**src/rtl/mipsfpga_ahb_gpio_irq_pkg.sv**
```systemverilog
// mipsfpga_ahb_gpio_irq_pkg
//   Shared definitions for the AHB-Lite GPIO/interrupt slave.
//   - gpio_reg_e      : register index (HADDR[4:2]) of the eight word registers
//   - GPIO_FILT_DEPTH : number of agreeing samples (two stored + current)
//                       needed before a filtered input may change
package mipsfpga_ahb_gpio_irq_pkg;

  typedef enum logic [2:0] {
    H_GPIO_DATA_IN  = 3'd0,
    H_GPIO_DATA_OUT = 3'd1,
    H_GPIO_OUT_SET  = 3'd2,
    H_GPIO_OUT_CLR  = 3'd3,
    H_GPIO_OUT_TGL  = 3'd4,
    H_GPIO_IRQ_EN   = 3'd5,
    H_GPIO_IRQ_BOTH = 3'd6,
    H_GPIO_IRQ_STAT = 3'd7
  } gpio_reg_e;

  localparam int GPIO_FILT_DEPTH = 3;

endpackage

```
**src/rtl/mipsfpga_ahb_gpio_filter.sv**
```systemverilog
// mipsfpga_ahb_gpio_filter
//   Per-bit input conditioning: SYNC_STAGES-flop synchroniser, a debounce
//   prescaler producing a sample tick every DB_DIV cycles, and a sample
//   filter that only lets the filtered value follow the pin once the two
//   stored tick samples and the current synchroniser output all agree.
// Ports:
//   clk_i   : clock (rising edge)
//   rst_ni  : asynchronous active-low reset
//   pin_i   : asynchronous pins [W]
//   filt_o  : filtered (debounced) inputs [W]
//   rise_o  : one-cycle strobe, filt_o goes 0->1 on this edge [W]
//   fall_o  : one-cycle strobe, filt_o goes 1->0 on this edge [W]
module mipsfpga_ahb_gpio_filter
  import mipsfpga_ahb_gpio_irq_pkg::*;
#(
  parameter int W           = 16,
  parameter int SYNC_STAGES = 2,
  parameter int DB_DIV      = 1
) (
  input  logic         clk_i,
  input  logic         rst_ni,
  input  logic [W-1:0] pin_i,
  output logic [W-1:0] filt_o,
  output logic [W-1:0] rise_o,
  output logic [W-1:0] fall_o
);

  localparam int SH = GPIO_FILT_DEPTH - 1;
  localparam int CW = (DB_DIV > 1) ? $clog2(DB_DIV) : 1;
  localparam logic [CW-1:0] LAST = CW'(DB_DIV - 1);

  logic [SYNC_STAGES-1:0][W-1:0] sync_q;
  logic [SH-1:0][W-1:0]          shift_q;
  logic [W-1:0]                  filt_q, filt_d, sync_out, agree, upd;
  logic [CW-1:0]                 pre_q, pre_d;
  logic                          tick;

  assign sync_out = sync_q[SYNC_STAGES-1];
  assign tick     = (pre_q == LAST);
  assign pre_d    = tick ? '0 : pre_q + CW'(1);

  // A bit may only move when every stored sample matches the live
  // synchroniser output, and that common value differs from filt.
  always_comb begin
    agree = '1;
    for (int i = 0; i < SH; i++) begin
      agree = agree & ~(shift_q[i] ^ sync_out);
    end
    upd    = tick ? (agree & (sync_out ^ filt_q)) : '0;
    filt_d = filt_q ^ upd;
  end

  assign filt_o = filt_q;
  assign rise_o = upd & sync_out;
  assign fall_o = upd & ~sync_out;

  always_ff @(posedge clk_i or negedge rst_ni) begin
    if (!rst_ni) begin
      sync_q  <= '0;
      shift_q <= '0;
      filt_q  <= '0;
      pre_q   <= '0;
    end else begin
      sync_q <= {sync_q[SYNC_STAGES-2:0], pin_i};
      pre_q  <= pre_d;
      filt_q <= filt_d;
      // shift_q[0] is the newest tick sample
      if (tick) shift_q <= {shift_q[SH-2:0], sync_out};
    end
  end

endmodule

```
**src/rtl/mipsfpga_ahb_gpio_irq.sv**
```systemverilog
// mipsfpga_ahb_gpio_irq
//   AHB-Lite GPIO slave: debounced inputs, set/clear/toggle outputs,
//   per-pin edge capture into a W1C status register and one level irq.
//   Writes commit on the HCLK edge where HSEL & HWRITE (single-cycle,
//   always ready); reads are combinational from HADDR[4:2].
// Ports:
//   HCLK, HRESETn : clock, asynchronous active-low reset
//   HADDR[4:0]    : byte address, HADDR[1:0] ignored
//   HWDATA[31:0]  : write data (low N bits used)
//   HWRITE, HSEL  : write strobe, slave select
//   HRDATA[31:0]  : zero-extended read data
//   gpio_in       : asynchronous input pins [N_IN]
//   gpio_out      : registered output pins [N_OUT]
//   irq           : registered level interrupt
module mipsfpga_ahb_gpio_irq
  import mipsfpga_ahb_gpio_irq_pkg::*;
#(
  parameter int               N_IN        = 16,
  parameter int               N_OUT       = 16,
  parameter int               SYNC_STAGES = 2,
  parameter int               DB_DIV      = 1,
  parameter logic [N_OUT-1:0] OUT_RESET   = '0
) (
  input  logic             HCLK,
  input  logic             HRESETn,
  input  logic [4:0]       HADDR,
  input  logic [31:0]      HWDATA,
  input  logic             HWRITE,
  input  logic             HSEL,
  output logic [31:0]      HRDATA,
  input  logic [N_IN-1:0]  gpio_in,
  output logic [N_OUT-1:0] gpio_out,
  output logic             irq
);

  logic [N_IN-1:0]  filt, rise, fall, evt, wd_in, stat_clr;
  logic [N_IN-1:0]  en_q, en_d, both_q, both_d, stat_q, stat_d;
  logic [N_OUT-1:0] dout_q, dout_d, wd_out;
  logic             irq_q, irq_d, wr;
  gpio_reg_e        reg_sel;
  logic             unused_bits;

  mipsfpga_ahb_gpio_filter #(
    .W          (N_IN),
    .SYNC_STAGES(SYNC_STAGES),
    .DB_DIV     (DB_DIV)
  ) u_filter (
    .clk_i (HCLK),
    .rst_ni(HRESETn),
    .pin_i (gpio_in),
    .filt_o(filt),
    .rise_o(rise),
    .fall_o(fall)
  );

  assign reg_sel     = gpio_reg_e'(HADDR[4:2]);
  assign wr          = HSEL & HWRITE;
  assign wd_in       = HWDATA[N_IN-1:0];
  assign wd_out      = HWDATA[N_OUT-1:0];
  assign unused_bits = ^{HADDR[1:0], HWDATA};

  // Falling edges only count where IRQ_BOTH is set.
  assign evt = rise | (fall & both_q);

  always_comb begin
    dout_d   = dout_q;
    en_d     = en_q;
    both_d   = both_q;
    stat_clr = '0;
    if (wr) begin
      unique case (reg_sel)
        H_GPIO_DATA_OUT: dout_d   = wd_out;
        H_GPIO_OUT_SET:  dout_d   = dout_q | wd_out;
        H_GPIO_OUT_CLR:  dout_d   = dout_q & ~wd_out;
        H_GPIO_OUT_TGL:  dout_d   = dout_q ^ wd_out;
        H_GPIO_IRQ_EN:   en_d     = wd_in;
        H_GPIO_IRQ_BOTH: both_d   = wd_in;
        H_GPIO_IRQ_STAT: stat_clr = wd_in;
        default: ;
      endcase
    end
    // A new event wins over a same-cycle W1C of the same bit.
    stat_d = (stat_q & ~stat_clr) | evt;
    irq_d  = |(stat_q & en_q);
  end

  always_comb begin
    HRDATA = '0;
    unique case (reg_sel)
      H_GPIO_DATA_IN:  HRDATA[N_IN-1:0]  = filt;
      H_GPIO_DATA_OUT: HRDATA[N_OUT-1:0] = dout_q;
      H_GPIO_IRQ_EN:   HRDATA[N_IN-1:0]  = en_q;
      H_GPIO_IRQ_BOTH: HRDATA[N_IN-1:0]  = both_q;
      H_GPIO_IRQ_STAT: HRDATA[N_IN-1:0]  = stat_q;
      default:         HRDATA            = '0;
    endcase
  end

  always_ff @(posedge HCLK or negedge HRESETn) begin
    if (!HRESETn) begin
      dout_q <= OUT_RESET;
      en_q   <= '0;
      both_q <= '0;
      stat_q <= '0;
      irq_q  <= 1'b0;
    end else begin
      dout_q <= dout_d;
      en_q   <= en_d;
      both_q <= both_d;
      stat_q <= stat_d;
      irq_q  <= irq_d;
    end
  end

  assign gpio_out = dout_q;
  assign irq      = irq_q;

endmodule

```
**config.mk**
```make
export PLATFORM = ihp-sg13g2
export DESIGN_NAME = mipsfpga_ahb_gpio_irq
export DESIGN_NICKNAME = d
export VERILOG_FILES = /design/src/rtl/mipsfpga_ahb_gpio_irq_pkg.sv /design/src/rtl/mipsfpga_ahb_gpio_filter.sv /design/src/rtl/mipsfpga_ahb_gpio_irq.sv
export SDC_FILE = /design/constraint.sdc
export NUM_CORES = 1
export LEC_CHECK = 0
export BUFFER_PORTS_ARGS = -buffer_cell sg13g2_buf_2
export CORE_UTILIZATION = 60
export CTS_CLUSTER_DIAMETER = 80
export DETAILED_ROUTE_END_ITERATION = 10
export PLACE_DENSITY = 0.85
export SETUP_SLACK_MARGIN = 0.2
export SKIP_CTS_REPAIR_TIMING = 1
export SYNTH_ARGS = -nofsm -noshare
export SYNTH_HDL_FRONTEND = slang
export SYNTH_HIERARCHICAL = 1
export SYNTH_SLANG_ARGS = --single-unit
```
**constraint.sdc**
```tcl
create_clock -name HCLK -period 2.8 [get_ports HCLK]
set_input_delay 0.56 -clock HCLK [delete_from_list [all_inputs] [get_ports HCLK]]
set_output_delay 0.56 -clock HCLK [all_outputs]
set_load 0.01 [all_outputs]
```
Word-level counts from Yosys, hierarchy flattened. Cells that the tools add are included.

Equal/unequal tests: 7. Add/subtract/negate cells: 1. Bitwise operators: 22. Reduce and logical (&&, ||, !) cells: 6. Muxes and demuxes: 6.

Operators by type and width (number): $and A16 B16 Y16 (8); $not A16 Y16 (5); $pmux W16 S5 (1); $xor A16 B16 Y16 (5); $pmux W16 S4 (1); $mux W16 (3); $or A16 B16 Y16 (3); $reduce_or A16 Y1 (1); $eq A3 B3 Y1 const B (4); $eq A3 B2 Y1 const B (2); $reduce_and A2 Y1 (3); $reduce_bool A4 Y1 (1); $eq A3 B1 Y1 const B (1); $logic_not A3 Y1 (1); $add A1 B1 Y1 const B (1); $and A1 B1 Y1 (1); $mux W1 (1).

Register bits after elaboration: 146. Logic and storage cells: 53. Output and inout bits: 49.

Logic depth before layout (Yosys ltp). Gate-level depths: netlist of run 1.

Depth after elaboration: 9. Gate-level depth with buffers: 8.

Modules after synthesis. Netlist of run 1, hierarchy kept.

By module, submodules not included: mipsfpga_ahb_gpio_irq (seq. area each 3184.3 um^2, cells an instance 499, area each 7709.6 um^2, instances 1); mipsfpga_ahb_gpio_filter (seq. area each 3919.1 um^2, cells an instance 192, area each 5181.9 um^2, instances 1).

Worst setup path after synthesis of run 1. OpenSTA, ideal clock, no wires.

Path type: input to output. From: input HADDR[2]. To: output HRDATA[2]. Setup slack: 1.110 ns. Stages on the path: 6. Path buffers: 3. Arrival: 1.130 ns. Required time: 2.240 ns. Cells stage by stage: buf_4 -> buf_2 -> buf_2 -> and2_1 -> a21oi_1 -> o21ai_1.

Cells in the longest elaborated chain, start to end: 2. Elaborated cells on any way between the ends: 6. Those cells by class: eq/ne: 4; mux: 1; reduce/logical: 1.

Ends and longest elaborated chain: start, declared (RTL line mipsfpga_ahb_gpio_irq.sv:26) `input logic [4:0] HADDR,`; $eq A3 B3 Y1 (tied with other cells) (RTL line mipsfpga_ahb_gpio_irq.sv:89) `unique case (reg_sel)`; $pmux W16 S5 * (RTL line mipsfpga_ahb_gpio_irq.sv:89); end, declared (RTL line mipsfpga_ahb_gpio_irq.sv:30) `output logic [31:0] HRDATA,`.

Mark *: on every way between the ends. The rest lies on a longest branch, timed or not.

Worst setup path in the final report of run 1.
From: input HADDR[2]. To: output HRDATA[15].

Same word-level chain as after synthesis.

==> results.ini, run 1 <==
[outcome]
status=complete, but fails checks
failed_checks=fanout limit

[floorplanning]
die_w_um=182
die_height_um=182
fp.coreArea_um2=21000
num_rows=38
io_pins=106
initial_utilization_pct=61.5
dieArea_um2=33000
nWellTaps=0

[sta]
drv_fanout=1
report.final.slew_viol_count=0
hold_viol_final=0
setup_viol=0
skew_ns=0.00934
fin_crit_ns=2.21
worst_pin_slew_ns=0.355
fmax_mhz=452
finalSetupTns_ns=0
rsz0062_at_grt=no
maxSlewHeadroom_pct=85.8
fin_crit_sh_pct=79.0
timing.final.ws_setup_ns=0.588

[run]
maxCapViolCount=0

[clock_tree]
clockBufferDepth=3
path_clk_slew_ns=0.03
root_buffer=buf_8
htree_levels=5
clk_latency_ns=0.38
cts.sinks=145
cts_tree=done
cts_buffers=49

[placed_design]
dp.cells=785
place_congestion=0.524
dp_slack_ns=0.635
port_buffers=71
hpwl_um=18600

[logic_synthesis]
synth_area_per_cell_um2=18.7
yosysSeqAreaShare_pct=55.1
ys_warn_count=4
synth_comb_area_leader=simple AND/OR/NAND/NOR gates
netlist_area_um2=12900
synth-compound-area-share_pct=14.4
ys_ff_latch=145
muxShareOfSynthArea_pct=6.05
synthSimpleGateAreaFrac_pct=16.4
synthCells=691
yosys.area_share.xor_xnor_pct=0
synth_cell_types=35

[setup_path]
worst_ep_arrival_time_ns=1.65
cp_data_required_time_ns=2.24
crit_fanout=8
rrSetupSlack_ns=1.96
critPathCaptureType=output pin
worstSetupPathType=in2out
startpoint_type=input pin

[pwr]
powerDensity_nw_per_um2=412
p_total_mw=6.21
max-vdd-ir-drop_uv=10500
leakagePower_nw=489

[final_layout]
antenna_cells=0
drive_above_1_share_pct=18.7
layout_commonest_cell=dfrbpq_1
final_nets=893
syn_to_final_growth_pct=17.1
layoutNonFillerInstCount=849
fillCellCount=876
final_cell_mix=dfrbpq_1, o21ai_1, buf_2

[grt]
grt_pass1_wl_um=41100
grtUsageTotal_pct=10.9
grt_max_degree=17
use_metal2_pct=28.0
grt_antenna_before_repair=0
grt_pass1_vias=5950
grt_overflow=0
grt.busiest_layer=Metal2
grt_use_metal3_pct=15.9
metal4_usage_pct=1.19

[worst_hold_path]
hold_path_class=reg2reg

[route]
initialDrtViolationCount=542
wl_per_cell_um=31.0
ant_nets=0
viasPerCell=7.02
drt-total-wl_um=26400
drc_errors=0
dr.pass1.iters=5
vias=5956

state kept, by name, summed over array words and instances (netlist names):
signal	cells
en_q	16
irq	1
both_q	16
stat_q	16
u_filter/sync_q	16
u_filter/filt_o	16
u_filter/shift_q	32
gpio_out	16
u_filter/sync_out	16
through the flow:
step | util [%] | cell area, um2 | hold WS [ns]
6_report | 72.0 | 15100 | 0.188
5_1_grt | 72.0 | 15100 | 0.177
4_1_cts | 72.0 | 15100 | 0.186
3_5_place_dp | 64.5 | 13500 | 0.184
3_3_place_gp | 64.5 | 13500 | 0.184
2_1_floorplan | - | 13000 | 0.184
cells in the mapped netlist:
cell,number,area (um2)
a21o_1,4,50.8
a21oi_1,49,445
a221oi_1,9,131
a22oi_1,43,466
and2_1,10,90.7
and3_1,12,152
and4_1,16,232
buf_1,31,225
buf_2,14,127
buf_4,5,72.6
buf_8,8,189
dfrbpq_1,145,7100
inv_1,45,245
inv_2,2,14.5
inv_4,15,163
mux2_1,43,780
nand2_1,41,298
nand2_2,1,10.9
nand2b_1,17,154
nand2b_2,1,14.5
nand3_1,13,118
nand3b_1,1,12.7
nand4_1,2,21.8
nor2_1,10,72.6
nor2_2,2,21.8
nor2b_1,4,36.3
nor2b_2,2,25.4
nor3_1,15,136
nor4_1,2,21.8
nor4_2,15,327
o21ai_1,84,762
or2_1,3,27.2
or3_1,22,279
or4_1,4,58.1
tielo,1,7.26
worst max-delay path: stages:
cell and delay [ns]:
buf_2 0.12, buf_1 0.19, inv_2 0.05, buf_1 0.16, buf_1 0.19, a221oi_1 0.17, a21oi_1 0.10, buf_2 0.11
report_power, final:
| part | switching, mW | total [mW] | internal, mW |
|---|---|---|---|
| Clock | 0.758 | 2.47 | 1.71 |
| Combinational | 0.286 | 0.529 | 0.243 |
| Sequential | 0.170 | 3.22 | 3.05 |
| Total | 1.21 | 6.21 | 5.00 |
path summary, 6_finish.rpt:
path	start	to	depth (start not counted)
setup / recovery	HADDR[2]	HRDATA[15]	8
hold / removal	u_filter/sync_q[0]	u_filter/sync_out[0]	0
hold reg to reg	u_filter/sync_q[0]	u_filter/sync_out[0]	0
min in group asynchronous	HRESETn	u_filter/shift_q[12]	1
setup reg to reg	gpio_out[8]	gpio_out[8]	4
max in group asynchronous	HRESETn	u_filter/filt_o[3]	4
layer usage:
metal	share of wire, %	wire length, um
Metal5	0.22	59
Metal3	42	10900
Metal2	50	13100
Metal4	8.5	2230
final cells by class:
cell class | count | area (um2) | share of cell area, %
flip-flops and latches | 145 | 7100 | 47.0
multi-input cells | 425 | 4750 | 31.4
clock buffers | 49 | 1500 | 9.96
repair buffers | 137 | 1120 | 7.45
inverters | 62 | 423 | 2.80
tie cells | 16 | 116 | 0.769
clock inverters | 15 | 81.6 | 0.541
logic make-up (layout without fill, tap and decap cells):
kind of cell | count (synthesis) | after routing
AOI/OAI and AO/OA | 189 | 189
buffers and inverters | 120 | 263
DFF | 145 | 145
muxes | 43 | 43
other | 1 | 16
and+or+nand+nor | 193 | 193
Power figures use the tool's default switching activity.
==> run 2, diff against run 1 <==
--- a/config.mk
+++ b/config.mk
@@ -6,10 +6,10 @@
 export NUM_CORES = 1
 export LEC_CHECK = 0
 export BUFFER_PORTS_ARGS = -buffer_cell sg13g2_buf_2
-export CORE_UTILIZATION = 60
+export CORE_UTILIZATION = 52
 export CTS_CLUSTER_DIAMETER = 80
 export DETAILED_ROUTE_END_ITERATION = 10
-export PLACE_DENSITY = 0.85
+export PLACE_DENSITY = 0.78
 export SETUP_SLACK_MARGIN = 0.2
 export SKIP_CTS_REPAIR_TIMING = 1
 export SYNTH_ARGS = -nofsm -noshare
==> constraint.sdc (replaced) <==
create_clock -name HCLK -period 2 [get_ports HCLK]
set_input_delay 0.4 -clock HCLK [delete_from_list [all_inputs] [get_ports HCLK]]
set_output_delay 0.4 -clock HCLK [all_outputs]
set_load 0.01 [all_outputs]
==> run 2 against run 1 <==
  * The run still ends with fanout limit unresolved
  * Hold slack worse by 0.069 ns
  * Non-clock buffer count rose by 5
  * Worst setup slack got worse by 0.30 ns
  * Register-to-register slack worse by 0.86 ns
  * Via count decreased by 2.5%
  * Clock power increased by 39%
  * Flip-flop and latch count unchanged
  * Routed wire length shrank 0.69%
  * Global-route usage shrank 1.3 points
  * Final cell count is 0.59% higher
  * Combinational power increased by 40%
  * Critical path type unchanged
==> results.ini, run 2 (synthesis results as in run 1) <==
[outcome]
status=complete, but fails checks  ; unchanged
failed_checks=fanout limit  ; unchanged

[final_layout]
final_cell_mix=dfrbpq_1, o21ai_1, buf_2  ; unchanged
layout_commonest_cell=dfrbpq_1  ; unchanged
drive_above_1_share_pct=19.7  ; was 18.7%
final_nets=898  ; was 893
top_register=u_filter/shift_q  ; unchanged
syn_to_final_growth_pct=17.5  ; was 17.1%
largest_reg_flops=32  ; unchanged
antenna_cells=0  ; unchanged
fillCellCount=1186  ; was 876

[floorplanning]
io_pins=106  ; unchanged
num_rows=41  ; was 38
dieArea_um2=37000  ; was 33000 um2
nWellTaps=0  ; unchanged
fp.coreArea_um2=24300  ; was 21000 um2
die_w_um=192  ; was 182 um
die_height_um=192  ; was 182 um
initial_utilization_pct=53.0  ; was 61.5%

[setup_path]
r2r_start=gpio_out[2]  ; was gpio_out[8]
worst_ep_arrival_time_ns=1.31  ; was 1.65 ns
rrSetupSlack_ns=1.10  ; was 1.96 ns
crit_fanout=7  ; was 8
startpoint_type=input pin  ; unchanged
worst-path-buf-inv=4  ; was 6
slowest_stage=mux2_1  ; was buf_1
critPathMaxStageDelay_ns=0.18  ; was 0.19 ns
critPathMostFrequentCell=buf_2  ; was buf_1
critPathLaunch=HADDR[3]  ; was HADDR[2]
path_cells=buf_2, buf_1, buf_2, mux2_1, a22oi_1, nand2b_1, o21ai_1, buf_2  ; was buf_2, buf_1, inv_2, buf_1, buf_1, a221oi_1, a21oi_1, buf_2
critPathCaptureType=output pin  ; unchanged
worstSetupPathType=in2out  ; unchanged
cp_data_required_time_ns=1.60  ; was 2.24 ns
crit_family=buffers and inverters  ; unchanged

[sta]
setup_viol=0  ; unchanged
drv_fanout=1  ; unchanged
hold_viol_final=0  ; unchanged
finalSetupTns_ns=0  ; unchanged
rsz0062_at_grt=no  ; unchanged
fin_crit_ns=1.71
skew_ns=0.00448  ; was 0.00934 ns
timing.final.ws_setup_ns=0.293  ; was 0.588 ns
maxSlewHeadroom_pct=88.0  ; was 85.8%
report.final.slew_viol_count=0  ; unchanged
worst_pin_slew_ns=0.301  ; was 0.355 ns
fmax_mhz=586
fin_crit_sh_pct=85.4
holdWs_ns=0.119  ; was 0.188 ns

[grt]
grt_max_degree=17  ; unchanged
grt_antenna_before_repair=0  ; unchanged
grt_pass1_wl_um=40800  ; was 41100 um
grt_pass1_vias=5870  ; was 5950
grt_overflow=0  ; unchanged
grtUsageTotal_pct=9.56  ; was 10.9%

[route]
wl_metal2_um=13400  ; was 13100 um
viasPerCell=6.80  ; was 7.02
ant_nets=0  ; unchanged
vias=5807  ; was 5956
drt-total-wl_um=26200  ; was 26400 um
initialDrtViolationCount=443  ; was 542
wl_per_cell_um=30.6  ; was 31.0 um
wl_metal4_um=1560  ; was 2230 um
wl_metal3_um=11200  ; was 10900 um
drc_errors=0  ; unchanged
dr.pass1.iters=4  ; was 5

[pwr]
max-vdd-ir-drop_uv=24100  ; was 10500 uV
leakagePower_nw=689  ; was 489 nW
powerDensity_nw_per_um2=573  ; was 412 nW/um2
p_total_mw=8.68  ; was 6.21 mW

[run]
maxCapViolCount=0  ; unchanged

[placed_design]
dp_slack_ns=0.261  ; was 0.635 ns
hpwl_um=19100  ; was 18600 um
port_buffers=71  ; unchanged
place_congestion=0.527  ; was 0.524

[clock_tree]
cts_buffers=49  ; unchanged
path_clk_slew_ns=0.02  ; was 0.03 ns
clk_latency_ns=0.37  ; was 0.38 ns
cts_tree=done  ; unchanged
htree_levels=5  ; unchanged
cts.sinks=145  ; unchanged
clockBufferDepth=3  ; unchanged
root_buffer=buf_8  ; unchanged

[worst_hold_path]
hold_path_class=in2reg  ; was reg2reg
hold_start=gpio_in[10]  ; was u_filter/sync_q[0]

==> run 2: cell types whose count changed in the layout (fill, tap and decap cells not counted) <==
| cell | before | now |
|---|---|---|
| buf_2 | 72 | 81 |
| buf_1 | 65 | 61 |
==> run 2: final timing paths <==
check	end	cells past startpoint
hold / removal	u_filter/sync_q[10]	1
min in group asynchronous	u_filter/sync_q[0]	1
setup / recovery	HRDATA[4]	8
setup reg to reg	gpio_out[2]	4
max in group asynchronous	u_filter/shift_q[21]	4
hold reg to reg	u_filter/sync_out[6]	0
==> run 2: final cells by class <==
type	instances	area [um2]	area share [%]
tie	16	116	0.766
clock inverter	15	81.6	0.539
timing repair buffer	142	1180	7.77
clock buffer	49	1500	9.93
multi-input combinational	425	4750	31.3
sequential	145	7100	46.9
inverter	62	423	2.79
==> run 2: per-layer routing <==
metal   part of all wire [%]  up-vias  GRT usage (%)
Metal4                   5.9        4          0.350
Metal3                    43      248           14.7
Metal1                     -     2872              -
Metal2                    51     2683           24.3
Metal5                 0.092        -              0
==> run 2: per-stage QoR <==
step	util, %	cell area (um2)	cells
2_1_floorplan	-	13000	706
3_3_place_gp	55.8	13600	790
3_5_place_dp	55.8	13600	790
4_1_cts	62.3	15200	854
5_1_grt	62.3	15200	854
6_report	62.3	15200	854
==> run 2: power breakdown <==
| part | total [mW] | switching (mW) | internal (mW) |
|---|---|---|---|
| sequential | 4.50 | 0.236 | 4.27 |
| clock | 3.43 | 1.04 | 2.39 |
| combinational | 0.743 | 0.400 | 0.343 |
==> run 3, diff against run 2 <==
--- a/config.mk
+++ b/config.mk
@@ -6,10 +6,9 @@
 export NUM_CORES = 1
 export LEC_CHECK = 0
 export BUFFER_PORTS_ARGS = -buffer_cell sg13g2_buf_2
-export CORE_UTILIZATION = 52
+export CORE_UTILIZATION = 35
 export CTS_CLUSTER_DIAMETER = 80
 export DETAILED_ROUTE_END_ITERATION = 10
-export PLACE_DENSITY = 0.78
 export SETUP_SLACK_MARGIN = 0.2
 export SKIP_CTS_REPAIR_TIMING = 1
 export SYNTH_ARGS = -nofsm -noshare
==> run 3 against run 2 <==
  * The flow still finishes with violations (fanout limit)
  * Register-to-register slack improved by 0.11 ns
  * Clock-buffer cell count is the same
  * Combinational power decreased by 0.9%
  * First-iteration DRC count fell by 29%
  * Largest cell class unchanged
  * Largest power group unchanged
  * Highest routed layer unchanged
==> results.ini, run 3 (synthesis results as in run 1) <==
[outcome]
status=complete, but fails checks  ; unchanged
failed_checks=fanout limit  ; unchanged

[floorplanning]
die_height_um=227  ; was 192 um
num_rows=50  ; was 41
initial_utilization_pct=35.6  ; was 53.0%
io_pins=106  ; unchanged
die_w_um=227  ; was 192 um
nWellTaps=0  ; unchanged
fp.coreArea_um2=36200  ; was 24300 um2
dieArea_um2=51500  ; was 37000 um2

[grt]
grt_pass1_vias=5827  ; was 5870
metal4_usage_pct=0.102  ; was 0.350%
grt_overflow=0  ; unchanged
grt_use_metal3_pct=11.5  ; was 14.7%
grt_antenna_before_repair=0  ; unchanged
grtUsageTotal_pct=6.91  ; was 9.56%
use_metal2_pct=16.5  ; was 24.3%
grt_max_degree=17  ; unchanged
grt_pass1_wl_um=40600  ; was 40800 um
grt.busiest_layer=Metal2  ; unchanged

[sta]
report.final.slew_viol_count=0  ; unchanged
fmax_mhz=577  ; was 586 MHz
worst_pin_slew_ns=0.285  ; was 0.301 ns
hold_viol_final=0  ; unchanged
drv_fanout=1  ; unchanged
fin_crit_ns=1.73  ; was 1.71 ns
fin_crit_sh_pct=86.7  ; was 85.4%
holdWs_ns=0.117  ; was 0.119 ns
finalSetupTns_ns=0  ; unchanged
maxSlewHeadroom_pct=88.6  ; was 88.0%
skew_ns=0.00472  ; was 0.00448 ns
rsz0062_at_grt=yes  ; was no
setup_viol=0  ; unchanged

[route]
vias=5616  ; was 5807
drt-total-wl_um=26600  ; was 26200 um
ant_nets=0  ; unchanged
wl_metal3_um=12200  ; was 11200 um
viasPerCell=6.53  ; was 6.80
wl_per_cell_um=30.9  ; was 30.6 um
initialDrtViolationCount=314  ; was 443
wl_metal4_um=922  ; was 1560 um
wl_metal2_um=13400  ; about the same
dr.pass1.iters=4  ; unchanged
drc_errors=0  ; unchanged

[pwr]
powerDensity_nw_per_um2=569  ; was 573 nW/um2
leakagePower_nw=1420  ; was 689 nW
max-vdd-ir-drop_uv=15200  ; was 24100 uV
p_total_mw=8.67  ; was 8.68 mW

[clock_tree]
clk_latency_ns=0.37  ; about the same
htree_levels=5  ; unchanged
cts_tree=done  ; unchanged
clockBufferDepth=3  ; unchanged
root_buffer=buf_8  ; unchanged
cts.sinks=145  ; unchanged
path_clk_slew_ns=0.03  ; was 0.02 ns
cts_buffers=49  ; unchanged

[final_layout]
antenna_cells=0  ; unchanged
top_register=u_filter/shift_q  ; unchanged
final_core_util_pct=42.1  ; was 62.3%
syn_to_final_growth_pct=18.2  ; was 17.5%
drive_above_1_share_pct=19.5  ; was 19.7%
largest_reg_flops=32  ; unchanged
final_nets=904  ; was 898
final_cell_mix=dfrbpq_1, o21ai_1, buf_2  ; unchanged
layout_commonest_cell=dfrbpq_1  ; unchanged

[placed_design]
port_buffers=71  ; unchanged
hpwl_um=19300  ; was 19100 um
place_congestion=0.478  ; was 0.527

[setup_path]
critPathCaptureType=output pin  ; unchanged
startpoint_type=input pin  ; unchanged
worstSetupPathType=in2out  ; unchanged
worst_ep_arrival_time_ns=1.33  ; was 1.31 ns
cp_data_required_time_ns=1.60  ; about the same
crit_fanout=8  ; was 7

[worst_hold_path]
hold_path_class=in2reg  ; unchanged

[run]
maxCapViolCount=0  ; unchanged

==> run 3: where the power goes <==
part           switching, mW  total, mW  internal, mW
sequential             0.231       4.50          4.27
clock                   1.04       3.43          2.39
combinational          0.389      0.736         0.346
==> run 3: worst paths after layout <==
check / slack [ns] / from / to / depth (start not counted)
worst max-delay path: 0.27 / HADDR[3] / HRDATA[2] / 7
worst min-delay path: 0.12 / gpio_in[7] / u_filter/sync_q[7] / 1
worst max register to register: 1.21 / en_q[6] / irq / 3
worst min register to register: 0.19 / u_filter/sync_q[5] / u_filter/sync_out[5] / 0
max in group asynchronous: 1.10 / HRESETn / gpio_out[11] / 4
min in group asynchronous: 0.29 / HRESETn / u_filter/filt_o[3] / 1
==> run 3: layout make-up <==
| type | count | area [um2] |
|---|---|---|
| fill | 2144 | 21000 |
| clock buffer | 49 | 1500 |
| timing repair buffer | 148 | 1260 |
| sequential | 145 | 7100 |
| clock inverter | 15 | 81.6 |
| multi-input combinational | 425 | 4750 |
| inverter | 62 | 423 |
| tie | 16 | 116 |
==> run 3: layer usage <==
metal   vias up  share of wire (%)
Metal4        6                3.5
Metal2     2577                 50
Metal5        -               0.22
Metal1     2877                  -
Metal3      156                 46
==> run 3: through the flow <==
| step | instance area [um2] | worst slack [ns] | instances |
|---|---|---|---|
| finish | 15200 | 0.267 | 860 |
| CTS | 15200 | 0.247 | 860 |
| global route | 15200 | 0.195 | 860 |
| detailed placement | 13700 | 0.253 | 796 |
| floorplan | 13000 | 0.630 | 706 |
| global placement | 13700 | 0.248 | 796 |
==> run 3: worst max-delay path, cell delays in order <==
cell      delay (ns)
buf_2           0.11
buf_1           0.23
mux2_1          0.24
a22oi_1         0.09
nand2b_1        0.09
o21ai_1         0.07
buf_2           0.10
